### config.mk
export PLATFORM = ihp-sg13g2
export DESIGN_NAME = d_cache_responder_flat
export DESIGN_NICKNAME = d
export VERILOG_FILES = /design/src/rtl/d_cache_responder_if.sv /design/src/rtl/d_cache_responder.sv /design/src/flat_wrapper.sv
export SDC_FILE = /design/constraint.sdc
export NUM_CORES = 2
export LEC_CHECK = 0
export ABC_AREA = 0
export BUFFER_PORTS_ARGS = -buffer_cell sg13g2_buf_2
export CAP_MARGIN = 20
export CORE_MARGIN = 20
export CORE_UTILIZATION = 33
export DETAILED_ROUTE_END_ITERATION = 10
export GPL_ROUTABILITY_DRIVEN = 0
export PLACE_DENSITY = 0.54
export SLEW_MARGIN = 0
export SYNTH_ARGS = -nofsm -noshare
export SYNTH_HDL_FRONTEND = slang
export SYNTH_SLANG_ARGS = --single-unit
### constraint.sdc
create_clock -name clk -period 2.75 [get_ports clk]
set_input_delay 0.55 -clock clk [delete_from_list [all_inputs] [get_ports clk]]
set_output_delay 0.55 -clock clk [all_outputs]
set_load 0.02 [all_outputs]
### src/rtl/d_cache_responder_if.sv
// Request/response and memory-port bundle for the data-cache responder.
// Handshake rules: req_* is qualified by req_valid and is held while dc_miss=1;
// mem_req_* is held stable while mem_req_valid=1 until the cycle mem_req_ready=1;
// mem_resp_valid/resp_valid are single-cycle strobes with no back-pressure.
interface d_cache_responder_if #(
    parameter int ADDR_WIDTH = 32
);
    logic                  req_valid;
    logic                  req_write;
    logic [ADDR_WIDTH-1:0] req_addr;
    logic [ADDR_WIDTH-1:0] req_addr_next;
    logic [31:0]           req_wdata;
    logic                  resp_valid;
    logic [31:0]           resp_data;
    logic                  dc_miss;
    logic                  mem_req_valid;
    logic                  mem_req_ready;
    logic                  mem_req_write;
    logic [ADDR_WIDTH-1:0] mem_req_addr;
    logic [31:0]           mem_req_wdata;
    logic                  mem_resp_valid;
    logic [31:0]           mem_resp_data;

    modport slave (
        input  req_valid, req_write, req_addr, req_addr_next, req_wdata,
        input  mem_req_ready, mem_resp_valid, mem_resp_data,
        output resp_valid, resp_data, dc_miss,
        output mem_req_valid, mem_req_write, mem_req_addr, mem_req_wdata
    );

    modport master (
        output req_valid, req_write, req_addr, req_addr_next, req_wdata,
        output mem_req_ready, mem_resp_valid, mem_resp_data,
        input  resp_valid, resp_data, dc_miss,
        input  mem_req_valid, mem_req_write, mem_req_addr, mem_req_wdata
    );
endinterface

### src/rtl/d_cache_responder.sv
// Direct-mapped, write-through, no-write-allocate data cache responder.
// Arrays are indexed by a registered index so a hit answers in the request's own cycle.
module d_cache_responder #(
    parameter int INDEX_WIDTH = 4,
    parameter int LINE_WORDS  = 4,
    parameter int ADDR_WIDTH  = 32
) (
    input  logic                  clk,
    input  logic                  rst,
    d_cache_responder_if.slave    bus,
    output logic [2:0]            o_dbg_state
);
    localparam int OFF_W   = $clog2(LINE_WORDS);
    localparam int LINES   = 1 << INDEX_WIDTH;
    localparam int IDX_LSB = OFF_W + 2;
    localparam int TAG_LSB = IDX_LSB + INDEX_WIDTH;
    localparam int TAG_W   = ADDR_WIDTH - TAG_LSB;
    localparam logic [OFF_W-1:0] LAST_CNT = OFF_W'(LINE_WORDS - 1);

    localparam logic [2:0] S_IDLE        = 3'd0;
    localparam logic [2:0] S_REFILL_REQ  = 3'd1;
    localparam logic [2:0] S_REFILL_DATA = 3'd2;
    localparam logic [2:0] S_WRITE_THRU  = 3'd3;
    localparam logic [2:0] S_DONE        = 3'd4;

    logic [2:0]             r_state;
    logic [OFF_W-1:0]       r_cnt;
    logic [INDEX_WIDTH-1:0] r_rd_index;
    logic [LINES-1:0]       r_valid;
    logic [TAG_W-1:0]       r_tag  [LINES];
    logic [31:0]            r_data [LINES*LINE_WORDS];

    logic [OFF_W-1:0]       w_cur_off;
    logic [INDEX_WIDTH-1:0] w_cur_index;
    logic [TAG_W-1:0]       w_cur_tag;
    logic [INDEX_WIDTH-1:0] w_next_index;
    logic [ADDR_WIDTH-1:0]  w_line_base;
    logic                   w_rd_valid;
    logic [TAG_W-1:0]       w_rd_tag;
    logic [31:0]            w_rd_word;
    logic                   w_idx_ok;
    logic                   w_hit;
    logic                   w_last_word;
    logic                   w_unused;

    logic                   w_resp_valid;
    logic [31:0]            w_resp_data;
    logic                   w_dc_miss;
    logic                   w_mem_req_valid;
    logic                   w_mem_req_write;
    logic [ADDR_WIDTH-1:0]  w_mem_req_addr;
    logic [31:0]            w_mem_req_wdata;

    assign w_cur_off    = bus.req_addr[IDX_LSB-1:2];
    assign w_cur_index  = bus.req_addr[TAG_LSB-1:IDX_LSB];
    assign w_cur_tag    = bus.req_addr[ADDR_WIDTH-1:TAG_LSB];
    assign w_next_index = bus.req_addr_next[TAG_LSB-1:IDX_LSB];
    assign w_line_base  = {bus.req_addr[ADDR_WIDTH-1:IDX_LSB], {IDX_LSB{1'b0}}};

    assign w_rd_valid = r_valid[r_rd_index];
    assign w_rd_tag   = r_tag[r_rd_index];
    assign w_rd_word  = r_data[{r_rd_index, w_cur_off}];

    // A stale pre-read index (addr_next did not predict req_addr) is a one-cycle replay.
    assign w_idx_ok    = (r_rd_index == w_cur_index);
    assign w_hit       = w_idx_ok && w_rd_valid && (w_rd_tag == w_cur_tag);
    assign w_last_word = (r_cnt == LAST_CNT);

    assign w_unused = ^{bus.req_addr[1:0], bus.req_addr_next[ADDR_WIDTH-1:TAG_LSB],
                        bus.req_addr_next[IDX_LSB-1:0]};

    always_comb begin
        w_resp_valid    = 1'b0;
        w_resp_data     = 32'h0;
        w_dc_miss       = 1'b0;
        w_mem_req_valid = 1'b0;
        w_mem_req_write = 1'b0;
        w_mem_req_addr  = '0;
        w_mem_req_wdata = 32'h0;
        case (r_state)
            S_IDLE: begin
                if (bus.req_valid) begin
                    if (!bus.req_write && w_hit) begin
                        w_resp_valid = 1'b1;
                        w_resp_data  = w_rd_word;
                    end else begin
                        w_dc_miss = 1'b1;
                    end
                end
            end
            S_REFILL_REQ: begin
                w_dc_miss       = 1'b1;
                w_mem_req_valid = 1'b1;
                w_mem_req_addr  = w_line_base;
            end
            S_REFILL_DATA: begin
                w_dc_miss = 1'b1;
            end
            S_WRITE_THRU: begin
                w_dc_miss       = 1'b1;
                w_mem_req_valid = 1'b1;
                w_mem_req_write = 1'b1;
                w_mem_req_addr  = bus.req_addr;
                w_mem_req_wdata = bus.req_wdata;
            end
            default: begin
                w_dc_miss = 1'b0;
            end
        endcase
        // Outputs read as zero for as long as reset is applied.
        if (rst) begin
            w_resp_valid    = 1'b0;
            w_resp_data     = 32'h0;
            w_dc_miss       = 1'b0;
            w_mem_req_valid = 1'b0;
            w_mem_req_write = 1'b0;
            w_mem_req_addr  = '0;
            w_mem_req_wdata = 32'h0;
        end
    end

    assign bus.resp_valid    = w_resp_valid;
    assign bus.resp_data     = w_resp_data;
    assign bus.dc_miss       = w_dc_miss;
    assign bus.mem_req_valid = w_mem_req_valid;
    assign bus.mem_req_write = w_mem_req_write;
    assign bus.mem_req_addr  = w_mem_req_addr;
    assign bus.mem_req_wdata = w_mem_req_wdata;
    assign o_dbg_state       = r_state;

    always_ff @(posedge clk or posedge rst) begin
        if (rst) begin
            r_state    <= S_IDLE;
            r_cnt      <= '0;
            r_rd_index <= '0;
            r_valid    <= '0;
        end else begin
            r_rd_index <= w_dc_miss ? w_cur_index : w_next_index;
            case (r_state)
                S_IDLE: begin
                    if (bus.req_valid && w_idx_ok) begin
                        if (bus.req_write) begin
                            r_state <= S_WRITE_THRU;
                        end else if (!w_hit) begin
                            // Invalidate up front so an aborted refill never leaves a mixed line.
                            r_valid[w_cur_index] <= 1'b0;
                            r_state              <= S_REFILL_REQ;
                        end
                    end
                end
                S_REFILL_REQ: begin
                    r_cnt <= '0;
                    if (bus.mem_req_ready) begin
                        r_state <= S_REFILL_DATA;
                    end
                end
                S_REFILL_DATA: begin
                    if (bus.mem_resp_valid) begin
                        r_cnt <= r_cnt + 1'b1;
                        if (w_last_word) begin
                            r_valid[w_cur_index] <= 1'b1;
                            r_state              <= S_IDLE;
                        end
                    end
                end
                S_WRITE_THRU: begin
                    if (bus.mem_req_ready) begin
                        r_state <= S_DONE;
                    end
                end
                S_DONE: begin
                    r_state <= S_IDLE;
                end
                default: begin
                    r_state <= S_IDLE;
                end
            endcase
        end
    end

    always_ff @(posedge clk) begin
        if (r_state == S_IDLE && bus.req_valid && bus.req_write && w_hit) begin
            r_data[{w_cur_index, w_cur_off}] <= bus.req_wdata;
        end
        if (r_state == S_REFILL_DATA && bus.mem_resp_valid) begin
            r_data[{w_cur_index, r_cnt}] <= bus.mem_resp_data;
            if (w_last_word) begin
                r_tag[w_cur_index] <= w_cur_tag;
            end
        end
    end
endmodule

### src/flat_wrapper.sv
// flat-port wrapper written by rule: the top's interface ports become plain ports
module d_cache_responder_flat 
#(
    parameter int INDEX_WIDTH = 4,
    parameter int LINE_WORDS  = 4,
    parameter int ADDR_WIDTH  = 32
)
  (clk, rst, o_dbg_state, bus_req_valid, bus_req_write, bus_req_addr, bus_req_addr_next, bus_req_wdata, bus_mem_req_ready, bus_mem_resp_valid, bus_mem_resp_data, bus_resp_valid, bus_resp_data, bus_dc_miss, bus_mem_req_valid, bus_mem_req_write, bus_mem_req_addr, bus_mem_req_wdata);
  d_cache_responder_if #(.ADDR_WIDTH(ADDR_WIDTH)) bus_i ();
  input  logic clk;
  input  logic rst;
  output logic [2:0] o_dbg_state;
  input wire logic [$bits(bus_i.req_valid)-1:0] bus_req_valid;
  input wire logic [$bits(bus_i.req_write)-1:0] bus_req_write;
  input wire logic [$bits(bus_i.req_addr)-1:0] bus_req_addr;
  input wire logic [$bits(bus_i.req_addr_next)-1:0] bus_req_addr_next;
  input wire logic [$bits(bus_i.req_wdata)-1:0] bus_req_wdata;
  input wire logic [$bits(bus_i.mem_req_ready)-1:0] bus_mem_req_ready;
  input wire logic [$bits(bus_i.mem_resp_valid)-1:0] bus_mem_resp_valid;
  input wire logic [$bits(bus_i.mem_resp_data)-1:0] bus_mem_resp_data;
  output wire logic [$bits(bus_i.resp_valid)-1:0] bus_resp_valid;
  output wire logic [$bits(bus_i.resp_data)-1:0] bus_resp_data;
  output wire logic [$bits(bus_i.dc_miss)-1:0] bus_dc_miss;
  output wire logic [$bits(bus_i.mem_req_valid)-1:0] bus_mem_req_valid;
  output wire logic [$bits(bus_i.mem_req_write)-1:0] bus_mem_req_write;
  output wire logic [$bits(bus_i.mem_req_addr)-1:0] bus_mem_req_addr;
  output wire logic [$bits(bus_i.mem_req_wdata)-1:0] bus_mem_req_wdata;
  assign bus_i.req_valid = bus_req_valid;
  assign bus_i.req_write = bus_req_write;
  assign bus_i.req_addr = bus_req_addr;
  assign bus_i.req_addr_next = bus_req_addr_next;
  assign bus_i.req_wdata = bus_req_wdata;
  assign bus_i.mem_req_ready = bus_mem_req_ready;
  assign bus_i.mem_resp_valid = bus_mem_resp_valid;
  assign bus_i.mem_resp_data = bus_mem_resp_data;
  assign bus_resp_valid = bus_i.resp_valid;
  assign bus_resp_data = bus_i.resp_data;
  assign bus_dc_miss = bus_i.dc_miss;
  assign bus_mem_req_valid = bus_i.mem_req_valid;
  assign bus_mem_req_write = bus_i.mem_req_write;
  assign bus_mem_req_addr = bus_i.mem_req_addr;
  assign bus_mem_req_wdata = bus_i.mem_req_wdata;
  d_cache_responder #(.INDEX_WIDTH(INDEX_WIDTH), .LINE_WORDS(LINE_WORDS), .ADDR_WIDTH(ADDR_WIDTH)) u_core (.clk(clk), .rst(rst), .bus(bus_i), .o_dbg_state(o_dbg_state));
endmodule
### ihp-sg13g2_excerpts/config.mk
# Excerpt of ihp-sg13g2/config.mk
# A value set with ?= is a default, which the design's own settings replace.
export DONT_USE_CELLS += \
sg13g2_lgcp_1 \
sg13g2_sighold \
sg13g2_slgcp_1 \
sg13g2_dfrbp_2
export IO_PLACER_V ?= Metal2
export IO_PLACER_H ?= Metal3
export CORE_MARGIN ?= 17.5
export PLACE_DENSITY ?= 0.65
export MIN_ROUTING_LAYER    ?= Metal2
export MAX_ROUTING_LAYER    ?= Metal5
### ihp-sg13g2_excerpts/tech.lef
# Excerpt of ihp-sg13g2/lef/sg13g2_tech.lef
LAYER Metal2
  TYPE ROUTING ;
  DIRECTION VERTICAL ;
  PITCH 0.48 ;
  WIDTH 0.20 ;
END Metal2
LAYER Metal3
  TYPE ROUTING ;
  DIRECTION HORIZONTAL ;
  PITCH 0.42 ;
  WIDTH 0.20 ;
END Metal3
LAYER Metal4
  TYPE ROUTING ;
  DIRECTION VERTICAL ;
  PITCH 0.48 ;
  WIDTH 0.20 ;
END Metal4
LAYER Metal5
  TYPE ROUTING ;
  DIRECTION HORIZONTAL ;
  PITCH 0.42 ;
  WIDTH 0.20 ;
END Metal5
# Excerpt of ihp-sg13g2/lef/sg13g2_stdcell.lef
SITE CoreSite
  CLASS CORE ;
  SIZE 0.48 BY 3.78 ;
END CoreSite
### ihp-sg13g2_excerpts/setRC.tcl
# Excerpt of ihp-sg13g2/setRC.tcl
# kohm/um and pF/um, for estimates until the routed wires are extracted.
set_layer_rc -layer Metal2 -resistance 2.53519E-03 -capacitance 1.69121E-04
set_layer_rc -layer Metal3 -resistance 1.54329E-03 -capacitance 1.82832E-04
set_layer_rc -layer Metal4 -resistance 6.31424E-04 -capacitance 1.66454E-04
set_layer_rc -layer Metal5 -resistance 6.84051E-04 -capacitance 8.57431E-05
set_wire_rc -signal -resistance 2.07259E-03 -capacitance 1.73072E-04
set_wire_rc -clock -resistance 2.48603E-03 -capacitance 1.44812E-04
### ihp-sg13g2_excerpts/cells.lib
/* An excerpt, not the whole library; the values are those that the flow read. Cells: for some kinds
   of gate, the type with the most total area after synthesis. Some cells of the worst setup path
   after synthesis are included. Some of that path's arcs have their delay table, with only the
   index points near the path's slews and loads. Other cells, attributes and tables are omitted. */
/* ihp-sg13g2/lib/sg13g2_stdcell_typ_1p20V_25C.lib */
library (sg13g2_stdcell_typ_1p20V_25C) {
  delay_model : table_lookup;
  capacitive_load_unit (1,pf);
  leakage_power_unit : "1pW";
  time_unit : "1ns";
  voltage_unit : "1V";
  nom_temperature : 25;
  nom_voltage : 1.2;
  operating_conditions (sg13g2_stdcell_typ_1p20V_25C) {
    process : 1;
    temperature : 25;
    voltage : 1.2;
  }
  lu_table_template (TIMING_DELAY_7x7ds1) {
    variable_1 : input_net_transition;
    variable_2 : total_output_net_capacitance;
  }
  cell (sg13g2_and2_1) {
    area : 9.072;
    pin (X) {
      direction : "output";
      function : "(A*B)";
      max_capacitance : 0.3;
      timing () {
        related_pin : "A";
        timing_sense : positive_unate;
        timing_type : combinational;
        cell_fall (TIMING_DELAY_7x7ds1) {
          index_1 ("0.0186, 0.0966");
          index_2 ("0.001, 0.0234");
          values ( \
            "0.0563805, 0.112298", \
            "0.0899375, 0.147249" \
          );
        }
      }
    }
    pin (A) {
      direction : "input";
      capacitance : 0.00254256;
    }
    pin (B) {
      direction : "input";
      capacitance : 0.00253612;
    }
  }
  cell (sg13g2_buf_1) {
    area : 7.2576;
    pin (X) {
      direction : "output";
      function : "A";
      max_capacitance : 0.3;
      timing () {
        related_pin : "A";
        timing_sense : positive_unate;
        timing_type : combinational;
        cell_fall (TIMING_DELAY_7x7ds1) {
          index_1 ("0.0186, 0.0966");
          index_2 ("0.001, 0.0234");
          values ( \
            "0.0526983, 0.107891", \
            "0.0854813, 0.142136" \
          );
        }
      }
    }
    pin (A) {
      direction : "input";
      capacitance : 0.00226339;
    }
  }
  cell (sg13g2_buf_16) {
    area : 45.36;
    cell_leakage_power : 1385.39;
    pin (X) {
      direction : "output";
      function : "A";
      max_capacitance : 4.8;
    }
    pin (A) {
      direction : "input";
      capacitance : 0.0170499;
    }
  }
  cell (sg13g2_dfrbpq_1) {
    area : 48.9888;
    cell_leakage_power : 510.516;
    pin (Q) {
      direction : "output";
      function : "IQ";
      max_capacitance : 0.3;
    }
    pin (CLK) {
      direction : "input";
      capacitance : 0.00276968;
    }
    pin (D) {
      direction : "input";
      capacitance : 0.00141962;
    }
    pin (RESET_B) {
      direction : "input";
      capacitance : 0.00508666;
    }
    ff (IQ,IQN) {
      clear : "RESET_B'";
      clocked_on : "CLK";
      next_state : "D";
    }
  }
  cell (sg13g2_inv_1) {
    area : 5.4432;
    pin (Y) {
      direction : "output";
      function : "!(A)";
      max_capacitance : 0.3;
      timing () {
        related_pin : "A";
        timing_sense : negative_unate;
        timing_type : combinational;
        cell_fall (TIMING_DELAY_7x7ds1) {
          index_1 ("0.0186, 0.0966");
          index_2 ("0.001, 0.0234, 0.039");
          values ( \
            "0.0198838, 0.0721482, 0.106608", \
            "0.0396842, 0.11785, 0.155482" \
          );
        }
      }
    }
    pin (A) {
      direction : "input";
      capacitance : 0.00286745;
    }
  }
  cell (sg13g2_mux2_1) {
    area : 18.144;
    cell_leakage_power : 246.339;
    pin (X) {
      direction : "output";
      function : "(!S*A0)+(S*A1)";
      max_capacitance : 0.3;
    }
    pin (A0) {
      direction : "input";
      capacitance : 0.00278055;
    }
    pin (A1) {
      direction : "input";
      capacitance : 0.00288461;
    }
    pin (S) {
      direction : "input";
      capacitance : 0.00505031;
    }
  }
  cell (sg13g2_nand4_1) {
    area : 10.8864;
    cell_leakage_power : 91.5718;
    pin (Y) {
      direction : "output";
      function : "!(A*B*C*D)";
      max_capacitance : 0.3;
    }
    pin (A) {
      direction : "input";
      capacitance : 0.00287103;
    }
    pin (B) {
      direction : "input";
      capacitance : 0.00301034;
    }
    pin (C) {
      direction : "input";
      capacitance : 0.00302907;
    }
    pin (D) {
      direction : "input";
      capacitance : 0.00299934;
    }
  }
  cell (sg13g2_or2_1) {
    area : 9.072;
    pin (X) {
      direction : "output";
      function : "(A+B)";
      max_capacitance : 0.3;
      timing () {
        related_pin : "B";
        timing_sense : positive_unate;
        timing_type : combinational;
        cell_fall (TIMING_DELAY_7x7ds1) {
          index_1 ("0.0186, 0.0966");
          index_2 ("0.001, 0.0234");
          values ( \
            "0.0860163, 0.150795", \
            "0.117977, 0.183621" \
          );
        }
      }
    }
    pin (A) {
      direction : "input";
      capacitance : 0.00246875;
    }
    pin (B) {
      direction : "input";
      capacitance : 0.00229712;
    }
  }
}
Cells and area after synthesis, for the excerpt's cell types

Instances and area:

| cell type        | count | area (sq um) |
|---|---|---|
| dfrbpq_1         | 2457  | 120365.5 |
| mux2_1           | 2553  | 46321.6 |
| buf_16           | 133   | 6032.9 |
| buf_1            | 501   | 3636.1 |
| nand4_1          | 80    | 870.9 |
| and2_1           | 85    | 771.1 |
| inv_1            | 17    | 92.5 |
| or2_1            | 8     | 72.6 |
| other types (28) | 1552  | 38628.4 |
| total            | 7386  | 216791.6 |

Worst setup path after synthesis, arc by arc

No wires, ideal clock.

Path kind: input port to output port
Input arrival: 0.5500 ns

Arcs:

| cell type | timing arc | transitions  | input transition (ns) | output load (pF) | cell delay (ns) | output arrival (ns) |
|---|---|---|---|---|---|---|
| buf_1     | A -> X     | fall -> fall | 0.0000                | 0.0135           | 0.0754          | 0.6254 |
| buf_2     | A -> X     | fall -> fall | 0.0504                | 0.0269           | 0.1110          | 0.7364 |
| or2_1     | B -> X     | fall -> fall | 0.0539                | 0.0027           | 0.1055          | 0.8420 |
| mux2_1    | A0 -> X    | fall -> fall | 0.0279                | 0.0057           | 0.1165          | 0.9584 |
| and2_1    | A -> X     | fall -> fall | 0.0430                | 0.0025           | 0.0706          | 1.0290 |
| or4_1     | B -> X     | fall -> fall | 0.0206                | 0.0055           | 0.1994          | 1.2284 |
| or4_1     | B -> X     | fall -> fall | 0.0500                | 0.0036           | 0.2019          | 1.4302 |
| buf_4     | A -> X     | fall -> fall | 0.0441                | 0.0336           | 0.0974          | 1.5276 |
| buf_16    | A -> X     | fall -> fall | 0.0408                | 0.0867           | 0.0890          | 1.6166 |
| buf_16    | A -> X     | fall -> fall | 0.0327                | 0.0328           | 0.0755          | 1.6921 |
| o21ai_1   | A1 -> Y    | fall -> rise | 0.0226                | 0.0027           | 0.0800          | 1.7720 |
| buf_2     | A -> X     | rise -> rise | 0.0721                | 0.0233           | 0.1162          | 1.8883 |
| inv_1     | A -> Y     | rise -> fall | 0.0598                | 0.0200           | 0.0863          | 1.9746 |

Arrival time: 1.9746 ns
Required time: 2.2000 ns
Setup slack: 0.2254 ns

==> results.txt <==
----------------------------------------------------
[STA]
  Number of setup violations in the final report ... 2008
  Max-fanout violation count ... 4
  Max-Slew Margin vs Limit ... 0.7611
  Endpoints failing hold ... 0
  Final setup skew ... 16.54 ps
  Period utilization ... 1.270
  Sum Neg Setup Slack ... -272480 ps
  RSZ-0062 raised after global routing ... true
  Least-Margin Pin Slew ... 599.1 ps
  Final Worst Setup Slack ... -743.2 ps
  Final min period ... 3493 ps
  Max-slew violations ... 0
  Max frequency ... 286.3 MHz

[Clock tree]
  Clock Tree Root ... buf_16
  CTS buffer count ... 377
  Clock latency reported for the late side of the worst-skew pair ... 500 ps
  CTS Buffer Depth ... 4
  Clock sink count ... 2457
  Number of buffers inserted by hold repair at cts ... 0
  TritonCTS clock tree ... done
  H-tree levels ... 6
  CTS clk-pin slew, worst paths ... 20 ps

[Floorplan]
  IO Count ... ~240
  Cell Rows ... ~210
  Die Span X ... 850.5 microns
  Vertical die dimension ... 850.5 microns
  Initial core utilization ... 0.3323
  Die ar. ... 723400 sq um
  # Taps ... 0
  Standard cell core area ... 652400 sq um

[Placed design]
  PortBufs ... 208
  Detailed Place HPWL ... 384.6 mm
  Post-Place Cell Area ... 249900 sq um

[Synthesis]
  Syn Inst Count ... 7386
  Mapped cell area ... 216800 sq um
  Number of synthesis warnings ... 1
  Post-synthesis sequential element count ... around 2.5k
  Portion of synthesized cell area occupied by the leading cell type ... 0.5552
  Largest cells by area after synthesis ... dfrbpq_1 56%, mux2_1 21%, mux4_1 13%
  Portion of the post-synthesis area used by sequential elements ... 0.5552
  Area leader, netlist ... dfrbpq_1
  Post-synthesis average cell area ... roughly 29 sq um
  Cell variety after synth ... 36

[Drt]
  Metal3 Routed Length ... 236.2 mm
  Routed WL per cell ... about 45 microns
  DRT antenna net count ... 0
  Total Routed Length ... 509.5 mm
  Total length of routed Metal4 wires ... 5.911 mm
  DRC violation total after the first TritonRoute iteration ... 3065
  Number of search-and-repair iterations in the first detailed-routing pass ... 5
  Ratio of routed vias to standard cells ... a little over 6
  Vias after detailed routing ... just under 70k
  Metal2 wire length ... between 200 and 300 mm
  Number of DRC violations after detailed routing ... 0
  Highest routed layer ... Metal5

[Final layout]
  Layout filler cell count ... 36.89k
  Post-layout utilization of the core ... 0.4132
  Commonest cells after routing, fill and taps aside ... 2553 x mux2_1, 2454 x dfrbpq_1, 2432 x tiehi, 758 x mux4_1, 578 x buf_16
  Leading cell type in the layout, fill and taps excluded ... mux2_1
  Count of nets after finishing ... approximately 11k
  Fraction of final layout cells sized beyond drive strength 1 ... 0.1649
  Final std cell area, no fill ... approximately 270000 sq um
  Area growth syn-to-layout ... 24.33%

[Worst setup path]
  Kind of capture point of the worst setup path ... primary output
  Crit-path cells ... buf_16 > buf_16 > mux2_1 > mux4_1 > mux2_1 > xnor2_1 > buf_2 > nand4_1 > nor4_2 > buf_2 > nand4_1 > buf_8 > buf_16 > buf_8 > nor2b_2 > buf_8
  Library cell contributing the largest single delay on the critical path ... dfrbpq_2
  Crit Path Max Fanout ... 8
  Class of the most critical setup path ... reg -> out
  Required time of the worst setup path ... 2200 ps
  Kind of start point of the critical path ... register
  Largest stage delay, worst path ... ~210 ps
  Data arrival, critical path ... 2940 ps

[GRT]
  Global-route wire length before repair ... 711.9 mm
  Via count of the first global-routing pass ... 76.74k
  Number of antenna violations at the first check in global routing ... 9
  Global route total overflow ... 0
  Total routing resource utilization after global routing ... 0.08768
  Maximum number of pins on one net before global-route repair ... 17

[Power and ir drop]
  Pwr Density ... roughly 380 nW/um^2
  Worst ir drop on vdd ... 8818 uV
  Leakage power of the design ... 26170 nW

[Worst hold path]
  Hold WC Path Type ... in -> reg

[Outcome]
  Run status ... complete, but fails checks
  Failing checks ... max-fanout violations, negative setup slack

[Flow run]
  Count of max-cap constraint violations ... 0

----------------------------------------------------
==> cell families (layout without fill, tap and decap cells) <==
group                  count (synthesis)  count (layout)  share of synthesized area
multiplexers                        3311            3311                     0.3469
flip-flops                          2457            2457                     0.5552
buffers and inverters                944            2373                    0.06890
AND/OR/NAND/NOR                      515             515                    0.02149
AO/OA/AOI/OAI                        130             130                   0.005598
XOR/XNOR                              28              28                   0.001875
other                                  1            2434                 0.00003348
==> metrics by stage <==
| stage | hold slack (ps) | instances | power [W] | worst slack [ps] |
|---|---|---|---|---|
| after floorplan | 262.3 | 9817 | 0.06685 | 225.4 |
| after global placement | 272.4 | 10820 | 0.07115 | -657.8 |
| after detailed placement | 282.8 | 10820 | 0.07151 | -681.4 |
| after CTS | 16.36 | 11230 | 0.1032 | -1012 |
| after global routing | 16.78 | 11250 | 0.1058 | -1111 |
| final | 235.2 | 11250 | 0.1031 | -743.2 |
==> routing by layer <==
layer | track usage | vias up
Metal1 | - | 35470
Metal2 | 0.2049 | 32950
Metal3 | 0.1497 | 819
Metal4 | 0.0005299 | 10
Metal5 | 0 | -
==> critical path: cells and delay by family (launching register included) <==
| kind | cells | cell delay [ps] |
|---|---|---|
| buffers and inverters | 8 | 920 |
| XOR/XNOR | 1 | 200 |
| flip-flops | 1 | 210 |
| AND/OR/NAND/NOR | 4 | 610 |
| multiplexers | 3 | 480 |
==> registers in the layout (all words and copies together), names as in the netlist <==
signal	cells
u_core.r_data	2048
u_core.r_tag	384
u_core.r_valid	16
u_core.r_rd_index	4
u_core.o_dbg_state	3
u_core.r_cnt	2
==> final timing paths <==
kind	from	end	slack [ps]	cells past startpoint
worst max-delay path	u_core.r_rd_index[0]	bus_resp_data[0]	-740	16
worst min-delay path	bus_mem_req_ready	u_core.o_dbg_state[2]	240	3
worst max register to register	u_core.r_rd_index[0]	u_core.r_data[28][24]	-310	19
worst min register to register	u_core.r_tag[14][20]	u_core.r_tag[14][20]	290	2
max in group asynchronous	rst	u_core.r_valid[2]	1730	4
min in group asynchronous	rst	u_core.r_rd_index[3]	450	2
==> cells in the mapped netlist <==
master and n:
nor2_1 107, or4_1 5, buf_2 86, nor3_1 18
nor2b_1 49, nand4_1 80, a21oi_1 28, a221oi_1 2
buf_1 501, a22oi_1 5, and4_1 6, buf_8 154
xnor2_1 14, inv_2 1, buf_16 133, mux2_1 2553
nor2_2 1, or3_1 1, and2_1 85, a21o_1 1
xor2_1 14, inv_1 17, nand2b_1 21, tiehi 1
o21ai_1 92, nand2_1 50, a21oi_2 2, or2_1 8
nand3b_1 1, buf_4 52, dfrbpq_1 2457, nand3_1 67
mux4_1 758, nor4_1 10, and3_1 4, nor4_2 2
==> area by class of cell <==
cell class              instances  area [sq um]  share of cell area
diodes                          2         10.89          0.00004039
clock buffers                 390         17670             0.06555
clock inverters                 2         14.52          0.00005385
inverters                      18         101.6           0.0003770
multi-input cells            3984         81610              0.3028
flip-flops and latches       2457        120400              0.4466
tie cells                    2432         17650             0.06548
repair buffers               1963         32120              0.1192
==> power by group <==
part	switching [W]	internal, W
Clock	0.0112	0.0206
Sequential	0.00176	0.0556
Combinational	0.00534	0.00858
==> timing repair <==
action | CTS | global route
pin swaps | 26 | 24
endpoints found under the setup margin | 2105 | 2131
resized for setup | 131 | 81
setup buffers | 15 | 23
No activity file was read; power rests on OpenSTA's default activity.
